`config.mk`:
```
export PLATFORM = asap7
export DESIGN_NAME = ext_unit_pipe_flat
export DESIGN_NICKNAME = d
export VERILOG_FILES = /design/src/rtl/ext_unit_pipe_if.sv /design/src/rtl/ext_unit_pipe.sv /design/src/flat_wrapper.sv
export SDC_FILE = /design/constraint.sdc
export NUM_CORES = 1
export LEC_CHECK = 0
export BUFFER_PORTS_ARGS = -buffer_cell BUFx2_ASAP7_75t_R
export CELL_PAD_IN_SITES_DETAIL_PLACEMENT = 2
export CELL_PAD_IN_SITES_GLOBAL_PLACEMENT = 2
export CORE_MARGIN = 1
export CORE_UTILIZATION = 29
export CORNER = BC
export CTS_CLUSTER_DIAMETER = 50
export DETAILED_ROUTE_END_ITERATION = 16
export GPL_TIMING_DRIVEN = 1
export PLACE_DENSITY = 0.81
export SLEW_MARGIN = 10
export SYNTH_ARGS = -nofsm -noshare
export SYNTH_HDL_FRONTEND = slang
export SYNTH_SLANG_ARGS = --single-unit
```
`constraint.sdc`:
```
# times in ps, capacitances in fF
create_clock -name clk -period 210 [get_ports clk]
set_input_delay 0 -clock clk [delete_from_list [all_inputs] [get_ports clk]]
set_output_delay 0 -clock clk [all_outputs]
set_load 2 [all_outputs]
```
`src/rtl/ext_unit_pipe_if.sv`:
```
// +-----------------------------------------------------------------------------+
// | Module   : ext_unit_pipe_if                                                 |
// | Brief    : Handshake bundle between decode, the extender and execute.       |
// | Revision : 1.0                                                              |
// +-----------------------------------------------------------------------------+
`default_nettype none

interface ext_unit_pipe_if #(
    parameter int IN_W  = 5,
    parameter int OUT_W = 32
);
    logic             in_valid;
    logic             in_ready;
    logic [IN_W-1:0]  in_data;
    logic [1:0]       in_mode;
    logic             out_valid;
    logic             out_ready;
    logic [OUT_W-1:0] out_data;
    logic [15:0]      stat_count;

    // Producer/consumer side
    modport master (
        output in_valid, in_data, in_mode, out_ready,
        input  in_ready, out_valid, out_data, stat_count
    );

    // Extender side
    modport slave (
        input  in_valid, in_data, in_mode, out_ready,
        output in_ready, out_valid, out_data, stat_count
    );
endinterface

`default_nettype wire

```
`src/rtl/ext_unit_pipe.sv`:
```
// +-----------------------------------------------------------------------------+
// | Module   : ext_unit_pipe                                                    |
// | Brief    : Registered zero/sign/upper/branch-offset extender behind a       |
// |            2-entry skid buffer. Optional counter: define EXT_STATS_EN.      |
// | Revision : 1.0                                                              |
// +-----------------------------------------------------------------------------+
`default_nettype none

module ext_unit_pipe #(
    parameter int IN_W  = 5,
    parameter int OUT_W = 32
) (
    input  wire logic          clk,
    input  wire logic          rst_n,
    ext_unit_pipe_if.slave     bus
);
    localparam int c_pad = OUT_W - IN_W;

    logic [OUT_W-1:0] w_sext;
    logic [OUT_W-1:0] w_ext;
    logic             w_push;
    logic             w_pop;

    logic [1:0]       r_count;
    logic [OUT_W-1:0] r_ent0;
    logic [OUT_W-1:0] r_ent1;

    assign w_sext = {{c_pad{bus.in_data[IN_W-1]}}, bus.in_data};

    always_comb begin
        w_ext = '0;
        case (bus.in_mode)
            2'b00:   w_ext = {{c_pad{1'b0}}, bus.in_data};
            2'b01:   w_ext = w_sext;
            2'b10:   w_ext = {bus.in_data, {c_pad{1'b0}}};
            default: w_ext = {w_sext[OUT_W-3:0], 2'b00};
        endcase
    end

    assign bus.in_ready  = (r_count != 2'd2);
    assign bus.out_valid = (r_count != 2'd0);
    assign bus.out_data  = r_ent0;

    assign w_push = bus.in_valid & bus.in_ready;
    assign w_pop  = bus.out_valid & bus.out_ready;

    // r_ent0 is always the head; r_ent1 only ever holds the second entry.
    always_ff @(posedge clk) begin
        if (!rst_n) begin
            r_count <= 2'd0;
            r_ent0  <= '0;
            r_ent1  <= '0;
        end else begin
            case ({w_push, w_pop})
                2'b10:   r_count <= r_count + 2'd1;
                2'b01:   r_count <= r_count - 2'd1;
                default: r_count <= r_count;
            endcase

            if (w_push && ((r_count == 2'd0) || w_pop)) begin
                r_ent0 <= w_ext;
            end else if (w_push) begin
                r_ent1 <= w_ext;
            end else if (w_pop && (r_count == 2'd2)) begin
                r_ent0 <= r_ent1;
            end
        end
    end

`ifdef EXT_STATS_EN
    logic [15:0] r_stat;

    always_ff @(posedge clk) begin
        if (!rst_n) begin
            r_stat <= 16'h0000;
        end else if (w_push && (r_stat != 16'hFFFF)) begin
            r_stat <= r_stat + 16'h0001;
        end
    end

    assign bus.stat_count = r_stat;
`else
    assign bus.stat_count = 16'h0000;
`endif

endmodule

`default_nettype wire

```
`src/flat_wrapper.sv`:
```
// flat-port wrapper written by rule: the top's interface ports become plain ports
module ext_unit_pipe_flat 
#(
    parameter int IN_W  = 5,
    parameter int OUT_W = 32
)
  (clk, rst_n, bus_in_valid, bus_in_data, bus_in_mode, bus_out_ready, bus_in_ready, bus_out_valid, bus_out_data, bus_stat_count);
  ext_unit_pipe_if #(.IN_W(IN_W), .OUT_W(OUT_W)) bus_i ();
  input  wire logic clk;
  input  wire logic rst_n;
  input wire logic [$bits(bus_i.in_valid)-1:0] bus_in_valid;
  input wire logic [$bits(bus_i.in_data)-1:0] bus_in_data;
  input wire logic [$bits(bus_i.in_mode)-1:0] bus_in_mode;
  input wire logic [$bits(bus_i.out_ready)-1:0] bus_out_ready;
  output wire logic [$bits(bus_i.in_ready)-1:0] bus_in_ready;
  output wire logic [$bits(bus_i.out_valid)-1:0] bus_out_valid;
  output wire logic [$bits(bus_i.out_data)-1:0] bus_out_data;
  output wire logic [$bits(bus_i.stat_count)-1:0] bus_stat_count;
  assign bus_i.in_valid = bus_in_valid;
  assign bus_i.in_data = bus_in_data;
  assign bus_i.in_mode = bus_in_mode;
  assign bus_i.out_ready = bus_out_ready;
  assign bus_in_ready = bus_i.in_ready;
  assign bus_out_valid = bus_i.out_valid;
  assign bus_out_data = bus_i.out_data;
  assign bus_stat_count = bus_i.stat_count;
  ext_unit_pipe #(.IN_W(IN_W), .OUT_W(OUT_W)) u_core (.clk(clk), .rst_n(rst_n), .bus(bus_i));
endmodule
```
==> impl_metrics.ini, run 1 <==
[synthesis]
synth_comb_area_leader = buffers and inverters
synthesis.instances = 182
synth-xor-area-share_pct = 0
yosysWarnings = 1
yosys.area_share.simple_pct = 16.5
synth_top_flop_cell = DFFHQNx1
synth_area_um2 = 20.9
ys_seq_area_share_pct = 36.3
synth-seq-cells = 26
synthArstFlopShare_pct = 0
synthAdderAreaFrac_pct = 0
syn_area_per_cell_um2 = 0.115
synth-compound-area-share_pct = 23.4
synth.distinct_cells = 25

[worst_setup_path]
cp-start-kind = flip-flop
required_ps = 253
path_class = reg2reg
ff2ff_path_depth = 5
critPathMaxFanout = 12
worstSetupEndpointType = flip-flop
cp.arrival_ps = 222

[route]
wl_m2_um = 193
via_per_inst = 5.77
wl_um = 493
routedWlPerCell_um = 1.75
wl_m4_um = 37
drc = 0
ant_nets = 0
drt_iter0_drc = 26
route.vias.total = 1621
wl_m3_um = 231
dr.pass1.iters = 3

[place]
io_buffers = 44
place_congestion = 0.492
hpwlAfterDp_um = 350
post-place-ws_ps = 32.5

[floorplanning]
die_h_um = 10.5
fp.dieW_um = 10.5
dieArea_um2 = 110
core_area_um2 = 70.5
rows = 31
ios = 61
initial_core_util_pct = 29.7

[timing]
period_needed_ps = 179
grt_setup_unrepaired = false
drv_slew = 0
fin_setup_tns_ps = 0
setup_viol = 0
finalCritPeriodShare_pct = 85.3
worst_pin_slew_ps = 90.7
slew_headroom_pct = 71.7
worst_slack_ps = 30.9
hold_viol = 0
fmax_mhz = 5580
fin_skew_ps = 4.70

[clock_network]
root_buffer = BUFx2
h-tree-depth = 1
clkSinkCount = 26
cts_made_buffers = 3
cts_max_path_buffers = 2
cts_tree = built
clk_pin_slew_ps = 37
insertion_delay_ps = 39

[global_route]
grt_pass1_vias = 1664
grt_pass1_wl_um = 764
grt_usage_pct = 5.48
grt_max_degree = 22
overflow = 0

[run_status]
status = completed

[final_layout]
mostFrequentLayoutCell = BUFx2
multi_input_area_um2 = 8.34
final_cell_mix = BUFx2, INVx1, DFFHQNx1
fillers = 461
antennaDiodeCount = 0
areaGrowthSynthToFinish_pct = 17.9
drive_gt1_share_pct = 39.3
final_nets = 231
seqCellArea_um2 = 7.58

[power]
total_power_w = 0.000379
p_per_area_nw_per_um2 = 15400
p_leak_nw = 14.1
ir_drop_mv = 3.62

[hold_path]
hold_path_depth = 4
worst_hold_path_type = in2reg

[flow_run]
drv_cap = 0
==> cell families after synthesis <==
| family | Yosys count |
|---|---|
| buf+inv | 75 |
| compound gates | 42 |
| simple gates | 38 |
| flops | 26 |
| other cells | 1 |
==> worst max-delay path: stages (launching register included) <==
cell	delay, ps
DFFHQNx1	69
INVx2	13
OR3x2	45
AO21x1	22
AO32x1	21
BUFx2	13
==> metrics by stage <==
step / area [µm²] / hold WS (ps) / instances / utilization (%)
2_1_floorplan: 21.6 / 0.233 / 197 / -
3_3_place_gp: 23.0 / 18.9 / 258 / 32.6
3_5_place_dp: 23.0 / 18.8 / 258 / 32.6
4_1_cts: 24.7 / 0.195 / 281 / 35.0
5_1_grt: 24.7 / 0.647 / 281 / 35.0
6_report: 24.7 / 0.285 / 281 / 35.0
==> cell usage after synthesis, types with 2 or more instances <==
cell | instances | area share, %
BUFx6f | 4 | 2.8
DFFHQNx1 | 26 | 36
NOR2x1 | 2 | 0.84
AO32x1 | 13 | 7.3
BUFx3 | 2 | 0.84
AO21x1 | 8 | 3.3
AND3x1 | 2 | 0.84
AOI21x1 | 3 | 1.7
AO33x2 | 2 | 1.4
INVx2 | 2 | 0.56
BUFx2 | 39 | 14
INVx1 | 28 | 5.9
AO22x1 | 10 | 6.3
AND2x2 | 6 | 2.5
NAND2x1 | 24 | 10
OA21x2 | 2 | 0.98
==> registers in the layout (all words and copies together), names as in the netlist <==
signal	flops
u_core.bus.out_data	12
u_core.r_count	2
u_core.r_ent1	12
==> where the power goes <==
group	internal, W	switching, W	total [W]
clock	0.0000226	0.0000628	0.0000854
sequential	0.000198	0.00000768	0.000206
combinational	0.0000396	0.0000480	0.0000876
==> layout make-up <==
class	count	area share, %
Clock buffer	3	0.887
Timing Repair Buffer	63	18.6
Inverter	30	5.44
Tap cell	62	7.33
Sequential cell	26	30.8
Tie cell	16	2.84
Multi-Input combinational cell	80	33.8
Clock inverter	1	0.296
==> per-layer routing <==
layer	global-route usage [%]	vias to the layer above	part of all wire, %
M1	-	622	-
M2	11.5	855	39
M3	11.0	104	47
M4	2.31	40	7.5
M5	1.87	0	6.1
M6	0	0	0
M7	0	-	0
==> path summary, 6_finish.rpt <==
kind,startpoint,to,slack [ps]
max,u_core.r_count[0]$_SDFFE_PN0P_,u_core.bus.out_data[5]$_SDFFE_PN0P_,31
min,bus_in_data[1],u_core.bus.out_data[3]$_SDFFE_PN0P_,0.3
max reg2reg,u_core.r_count[0]$_SDFFE_PN0P_,u_core.bus.out_data[5]$_SDFFE_PN0P_,31
min reg2reg,u_core.r_ent1[5]$_SDFFE_PN0P_,u_core.r_ent1[5]$_SDFFE_PN0P_,45
==> repair_timing <==
item                                    4_1_cts  5_1_grt
endpoints found under the hold margin        26        0
endpoints found under the setup margin        0        0
hold buffers                                 19        0
setup buffers                                 0        0
resized for setup                             0        0
Note: power is estimated with default switching activity, not from simulation.
==> run 2, diff against run 1 <==
--- a/config.mk
+++ b/config.mk
@@ -15,6 +15,7 @@
 export DETAILED_ROUTE_END_ITERATION = 16
 export GPL_TIMING_DRIVEN = 1
 export PLACE_DENSITY = 0.81
+export RECOVER_POWER = 50
 export SLEW_MARGIN = 10
 export SYNTH_ARGS = -nofsm -noshare
 export SYNTH_HDL_FRONTEND = slang
==> impl_metrics.ini, run 2 (synthesis gave the netlist of run 1 again) <==
[place]
placed_area_um2 = 23.0
hpwlAfterDp_um = 350
io_buffers = 44
place_congestion = 0.492

[power]
total_power_w = 0.000378
p_per_area_nw_per_um2 = 15400
ir_drop_mv = 3.62
p_leak_nw = 14.0

[floorplanning]
core_area_um2 = 70.5
fp.dieW_um = 10.5
initial_core_util_pct = 29.7
rows = 31
die_h_um = 10.5
ios = 61
dieArea_um2 = 110

[route]
wl_m2_um = 193
routedWlPerCell_um = 1.75
via_per_inst = 5.77
wl_m3_um = 231
wl_m4_um = 37
ant_nets = 0
dr.pass1.iters = 3
drt_iter0_drc = 26
wl_um = 493
route.vias.total = 1621
drc = 0
highest_layer = M5

[global_route]
grt_pass1_wl_um = 764
grt_pass1_vias = 1664
grt_max_degree = 22
grt_usage_pct = 5.48
overflow = 0

[clock_network]
clk_pin_slew_ps = 37
root_buffer = BUFx2
cts_tree = built
cts_made_buffers = 3
clkSinkCount = 26
cts_setup_buffers = 0
cts_max_path_buffers = 2
cts_resized = 0
h-tree-depth = 1
insertion_delay_ps = 39
cts_hold_buf = 19

[hold_path]
worst_hold_path_type = in2reg
hold_path_depth = 4

[final_layout]
areaGrowthSynthToFinish_pct = 17.9
final_core_util_pct = 34.9
final_nets = 231
mostFrequentLayoutCell = BUFx2
drive_gt1_share_pct = 38.8
final_cell_mix = BUFx2, INVx1, DFFHQNx1
design_area_um2 = 24.6
antennaDiodeCount = 0
fillers = 461

[timing]
period_needed_ps = 185
worst_pin_slew_ps = 90.7
hold_viol = 0
grt_setup_unrepaired = false
fin_setup_tns_ps = 0
finalCritPeriodShare_pct = 88.3
fin_skew_ps = 4.70
fmax_mhz = 5390
setup_viol = 0
slew_headroom_pct = 71.7
drv_slew = 0
whs_ps = 0.285

[flow_run]
drv_cap = 0

[worst_setup_path]
worstSetupEndpointType = flip-flop
ff2ff_path_depth = 5
cp.arrival_ps = 228
crit_slowest_cell = DFFHQNx1
cp-start-kind = flip-flop
max_stage_delay_ps = 67
required_ps = 253
path_class = reg2reg
critPathMaxFanout = 12
path_cells = INVx1 > OR3x2 > AO21x1 > AO32x1 > BUFx2
r2r_slack_ps = 25

[run_status]
status = completed
-- run 2: cell types whose count changed in the layout (fill, tap and decap cells not counted) --
cell | previous run | this run
INVx1 | 28 | 29
INVx2 | 2 | 1
-- run 2: per-layer routing --
metal / vias up / track usage [%]
M1: 622 / -
M2: 855 / 11.5
M3: 104 / 11.0
M4: 40 / 2.31
M5: 0 / 1.87
M6: 0 / 0
M7: - / 0
-- run 2: cell type report --
cell class	count	area, µm²	area share, %
Clock buffer	3	0.219	0.888
Clock inverter	1	0.0729	0.296
Inverter	30	1.33	5.38
Multi-Input combinational cell	80	8.34	33.8
Sequential cell	26	7.58	30.8
Tap cell	62	1.81	7.34
Tie cell	16	0.700	2.84
Timing Repair Buffer	63	4.59	18.6
-- run 2: final timing paths --
kind | startpoint | end
worst max-delay path | u_core.r_count[0]$_SDFFE_PN0P_ | u_core.bus.out_data[5]$_SDFFE_PN0P_
worst min-delay path | bus_in_data[1] | u_core.bus.out_data[3]$_SDFFE_PN0P_
worst max register to register | u_core.r_count[0]$_SDFFE_PN0P_ | u_core.bus.out_data[5]$_SDFFE_PN0P_
worst min register to register | u_core.r_ent1[5]$_SDFFE_PN0P_ | u_core.r_ent1[5]$_SDFFE_PN0P_
-- run 2: worst max-delay path: cells and delay by family (launching register included) --
kind | cells | cell delay, ps
AO/OA/AOI/OAI | 2 | 42
buffers and inverters | 2 | 33
AND/OR/NAND/NOR | 1 | 47
flip-flops | 1 | 67
-- run 2: metrics by stage --
stage	setup slack, ps	cells
global placement	35.9	258
global route	18.6	281
detailed placement	32.5	258
CTS	30.6	281
finish	24.5	281
floorplan	57.5	197
-- run 2: power breakdown --
part	total [W]	switching, W	internal [W]
logic	0.0000875	0.0000480	0.0000395
registers	0.000206	0.00000753	0.000198
clock network	0.0000854	0.0000628	0.0000226
total	0.000378	0.000118	0.000260
==> run 3, diff against run 2 <==
--- a/config.mk
+++ b/config.mk
@@ -5,17 +5,18 @@
 export SDC_FILE = /design/constraint.sdc
 export NUM_CORES = 1
 export LEC_CHECK = 0
+export ABC_AREA = 1
 export BUFFER_PORTS_ARGS = -buffer_cell BUFx2_ASAP7_75t_R
 export CELL_PAD_IN_SITES_DETAIL_PLACEMENT = 2
 export CELL_PAD_IN_SITES_GLOBAL_PLACEMENT = 2
 export CORE_MARGIN = 1
-export CORE_UTILIZATION = 29
+export CORE_UTILIZATION = 32
 export CORNER = BC
+export CTS_BUF_LIST = BUFx4_ASAP7_75t_R BUFx8_ASAP7_75t_R BUFx16f_ASAP7_75t_R
 export CTS_CLUSTER_DIAMETER = 50
 export DETAILED_ROUTE_END_ITERATION = 16
 export GPL_TIMING_DRIVEN = 1
-export PLACE_DENSITY = 0.81
-export RECOVER_POWER = 50
+export PLACE_DENSITY = 0.82
 export SLEW_MARGIN = 10
 export SYNTH_ARGS = -nofsm -noshare
 export SYNTH_HDL_FRONTEND = slang
==> impl_metrics.ini, run 3 <==
[worst_setup_path]
r2r_slack_ps = 24
path_delay_family = simple AND/OR/NAND/NOR gates
path_class = reg2reg
worstSetupEndpointType = flip-flop
path_cells = NOR2x1 > NAND2x1 > NAND2x1 > BUFx6f > OAI22x1 > BUFx2
cp-start-kind = flip-flop
worst-path-stages = 6
critPathMaxFanout = 8
max_stage_delay_ps = 54
crit_slowest_cell = DFFHQNx1
ff2ff_path_depth = 6
path_common_cell = NAND2x1
required_ps = 246
r2r_end = u_core.r_ent1[2]$_SDFFE_PN0P_
cp.arrival_ps = 223
timing.rr.start = u_core.r_count[0]$_SDFFE_PN0P_
cp_num_buf_inv = 2

[synthesis]
synthArstFlopShare_pct = 0
synthesis.instances = 217
synth-seq-cells = 26
yosys.area.top_type = DFFHQNx1
synth.distinct_cells = 22
syn_area_per_cell_um2 = 0.122
synth_area_leaders = DFFHQNx1, NAND3x1, BUFx2, NAND2x1, AOI21x1
synth_top_area_share_pct = 28.7
yosysWarnings = 1
yosysMostFrequentCell = BUFx2
ys_top_cells_by_count = BUFx2, NAND2x1, INVx1
synth_area_um2 = 26.4
ys_seq_area_share_pct = 28.7
synth_top_flop_cell = DFFHQNx1

[place]
place_congestion = 0.523
post-place-ws_ps = 31.1
hpwlAfterDp_um = 424
io_buffers = 44
dpl.cell_count = 304

[power]
ir_drop_mv = 3.61
p_per_area_nw_per_um2 = 15400
total_power_w = 0.000480
p_leak_nw = 17.3

[global_route]
grt_pass1_vias = 1823
grt_max_degree = 23
grt_pass1_wl_um = 858
grt_usage_pct = 5.37
overflow = 0

[timing]
fin_skew_ps = 2.70
finalCritPeriodShare_pct = 88.8
worst_pin_slew_ps = 93.0
fin_setup_tns_ps = 0
period_needed_ps = 186
worst_slack_ps = 23.5
drv_slew = 0
fmax_mhz = 5360
hold_viol = 0
slew_headroom_pct = 70.9
grt_setup_unrepaired = false
setup_viol = 0

[floorplanning]
core_area_um2 = 80.4
rows = 33
ios = 61
die_h_um = 11.1
initial_core_util_pct = 32.9
dieArea_um2 = 123
fp.dieW_um = 11.1

[route]
wl_um = 533
drc = 0
via_per_inst = 5.32
routedWlPerCell_um = 1.62
route.vias.total = 1756
drt_iter0_drc = 8
ant_nets = 0
dr.pass1.iters = 4

[final_layout]
drive_gt1_share_pct = 33.3
final_cell_mix = BUFx2, NAND2x1, INVx1
fin_cells = 330
mostFrequentLayoutCell = BUFx2
areaGrowthSynthToFinish_pct = 17.8
antennaDiodeCount = 0
final_nets = 276
fillers = 509

[flow_run]
drv_cap = 0

[clock_network]
cts_max_path_buffers = 2
insertion_delay_ps = 41
cts_tree = built
root_buffer = BUFx4
cts_setup_buffers = 0
clkSinkCount = 26
clk_pin_slew_ps = 22
cts_made_buffers = 3
h-tree-depth = 1

[hold_path]
worstHoldStart = bus_in_valid
hold_path_depth = 5
worst_hold_path_type = in2reg
whs_endpoint = u_core.r_count[0]$_SDFFE_PN0P_

[run_status]
status = completed
==> run 3: cell types whose count changed after synthesis, moves of 8 or more <==
cell	previous run	this run
OAI22x1	0	12
NAND3x1	0	24
AO32x1	13	0
AO22x1	10	0
NOR2x1	2	11
AOI21x1	3	20
AO21x1	8	0
==> run 3: final cells by class <==
| type | instances | area, µm² | area share, % |
|---|---|---|---|
| repair buffers | 74 | 5.63 | 18.1 |
| tie cells | 16 | 0.700 | 2.25 |
| multi-input cells | 113 | 13.4 | 43.0 |
| inverters | 31 | 1.40 | 4.50 |
| flip-flops and latches | 26 | 7.58 | 24.4 |
| clock buffers | 4 | 0.481 | 1.55 |
| well taps | 66 | 1.92 | 6.19 |
==> run 3: worst min-delay path: cells and delay by family <==
kind / cells / cell delay (ps)
compound gates: 1 / 7
buf+inv: 2 / 25
simple gates: 2 / 24
==> run 3: timing repair <==
| action | 4_1_cts | 5_1_grt |
|---|---|---|
| setup endpoints to repair | 0 | 0 |
| endpoints found under the hold margin | 26 | 0 |
| gates resized for setup | 0 | 0 |
| hold buffers | 22 | 0 |
==> run 3: worst max-delay path by stage <==
stage                                   startpoint                                   end  slack (ps)
floorplan           u_core.r_count[0]$_SDFFE_PN0P_        u_core.r_count[1]$_SDFFE_PN0P_          35
global placement    u_core.r_count[0]$_SDFFE_PN0P_  u_core.bus.out_data[29]$_SDFFE_PN0P_          34
detailed placement  u_core.r_count[0]$_SDFFE_PN0P_  u_core.bus.out_data[29]$_SDFFE_PN0P_          31
CTS                 u_core.r_count[0]$_SDFFE_PN0P_         u_core.r_ent1[2]$_SDFFE_PN0P_          25
global route        u_core.r_count[0]$_SDFFE_PN0P_         u_core.r_ent1[2]$_SDFFE_PN0P_          17
finish              u_core.r_count[0]$_SDFFE_PN0P_         u_core.r_ent1[2]$_SDFFE_PN0P_          24
==> run 3: logic make-up (layout without fill, tap and decap cells) <==
family,Yosys count,after routing,share of synthesized area (%)
AOI/OAI and AO/OA,39,39,18.6
xor gates and xnor gates,1,1,0.607
buffers and inverters,77,109,20.4
DFF,26,26,28.7
other,1,16,0.166
and+or+nand+nor,73,73,31.5
==> run 3: where the power goes <==
part / leakage, nW / switching [W] / internal (W)
logic: 12.7 / 0.0000983 / 0.0000604
registers: 4.24 / 0.00000500 / 0.000200
clock network: 0.381 / 0.0000603 / 0.0000560
==> run 3: routing by layer <==
layer | routed length [µm] | vias to the layer above | track usage, %
M1 | - | 727 | -
M2 | 208 | 917 | 11.5
M3 | 249 | 88 | 10.7
M4 | 52 | 24 | 1.84
M5 | 22 | 0 | 2.08
M6 | 0 | 0 | 0
M7 | 0 | - | 0
==> run 3: through the flow <==
stage | util [%] | hold slack [ps] | instance area, µm²
final | 38.7 | 1.29 | 31.1
after global placement | 36.1 | 16.4 | 29.0
after detailed placement | 36.1 | 16.9 | 29.0
after floorplan | - | 0.0421 | 27.1
after CTS | 38.7 | 0.431 | 31.1
after global routing | 38.7 | 2.52 | 31.1
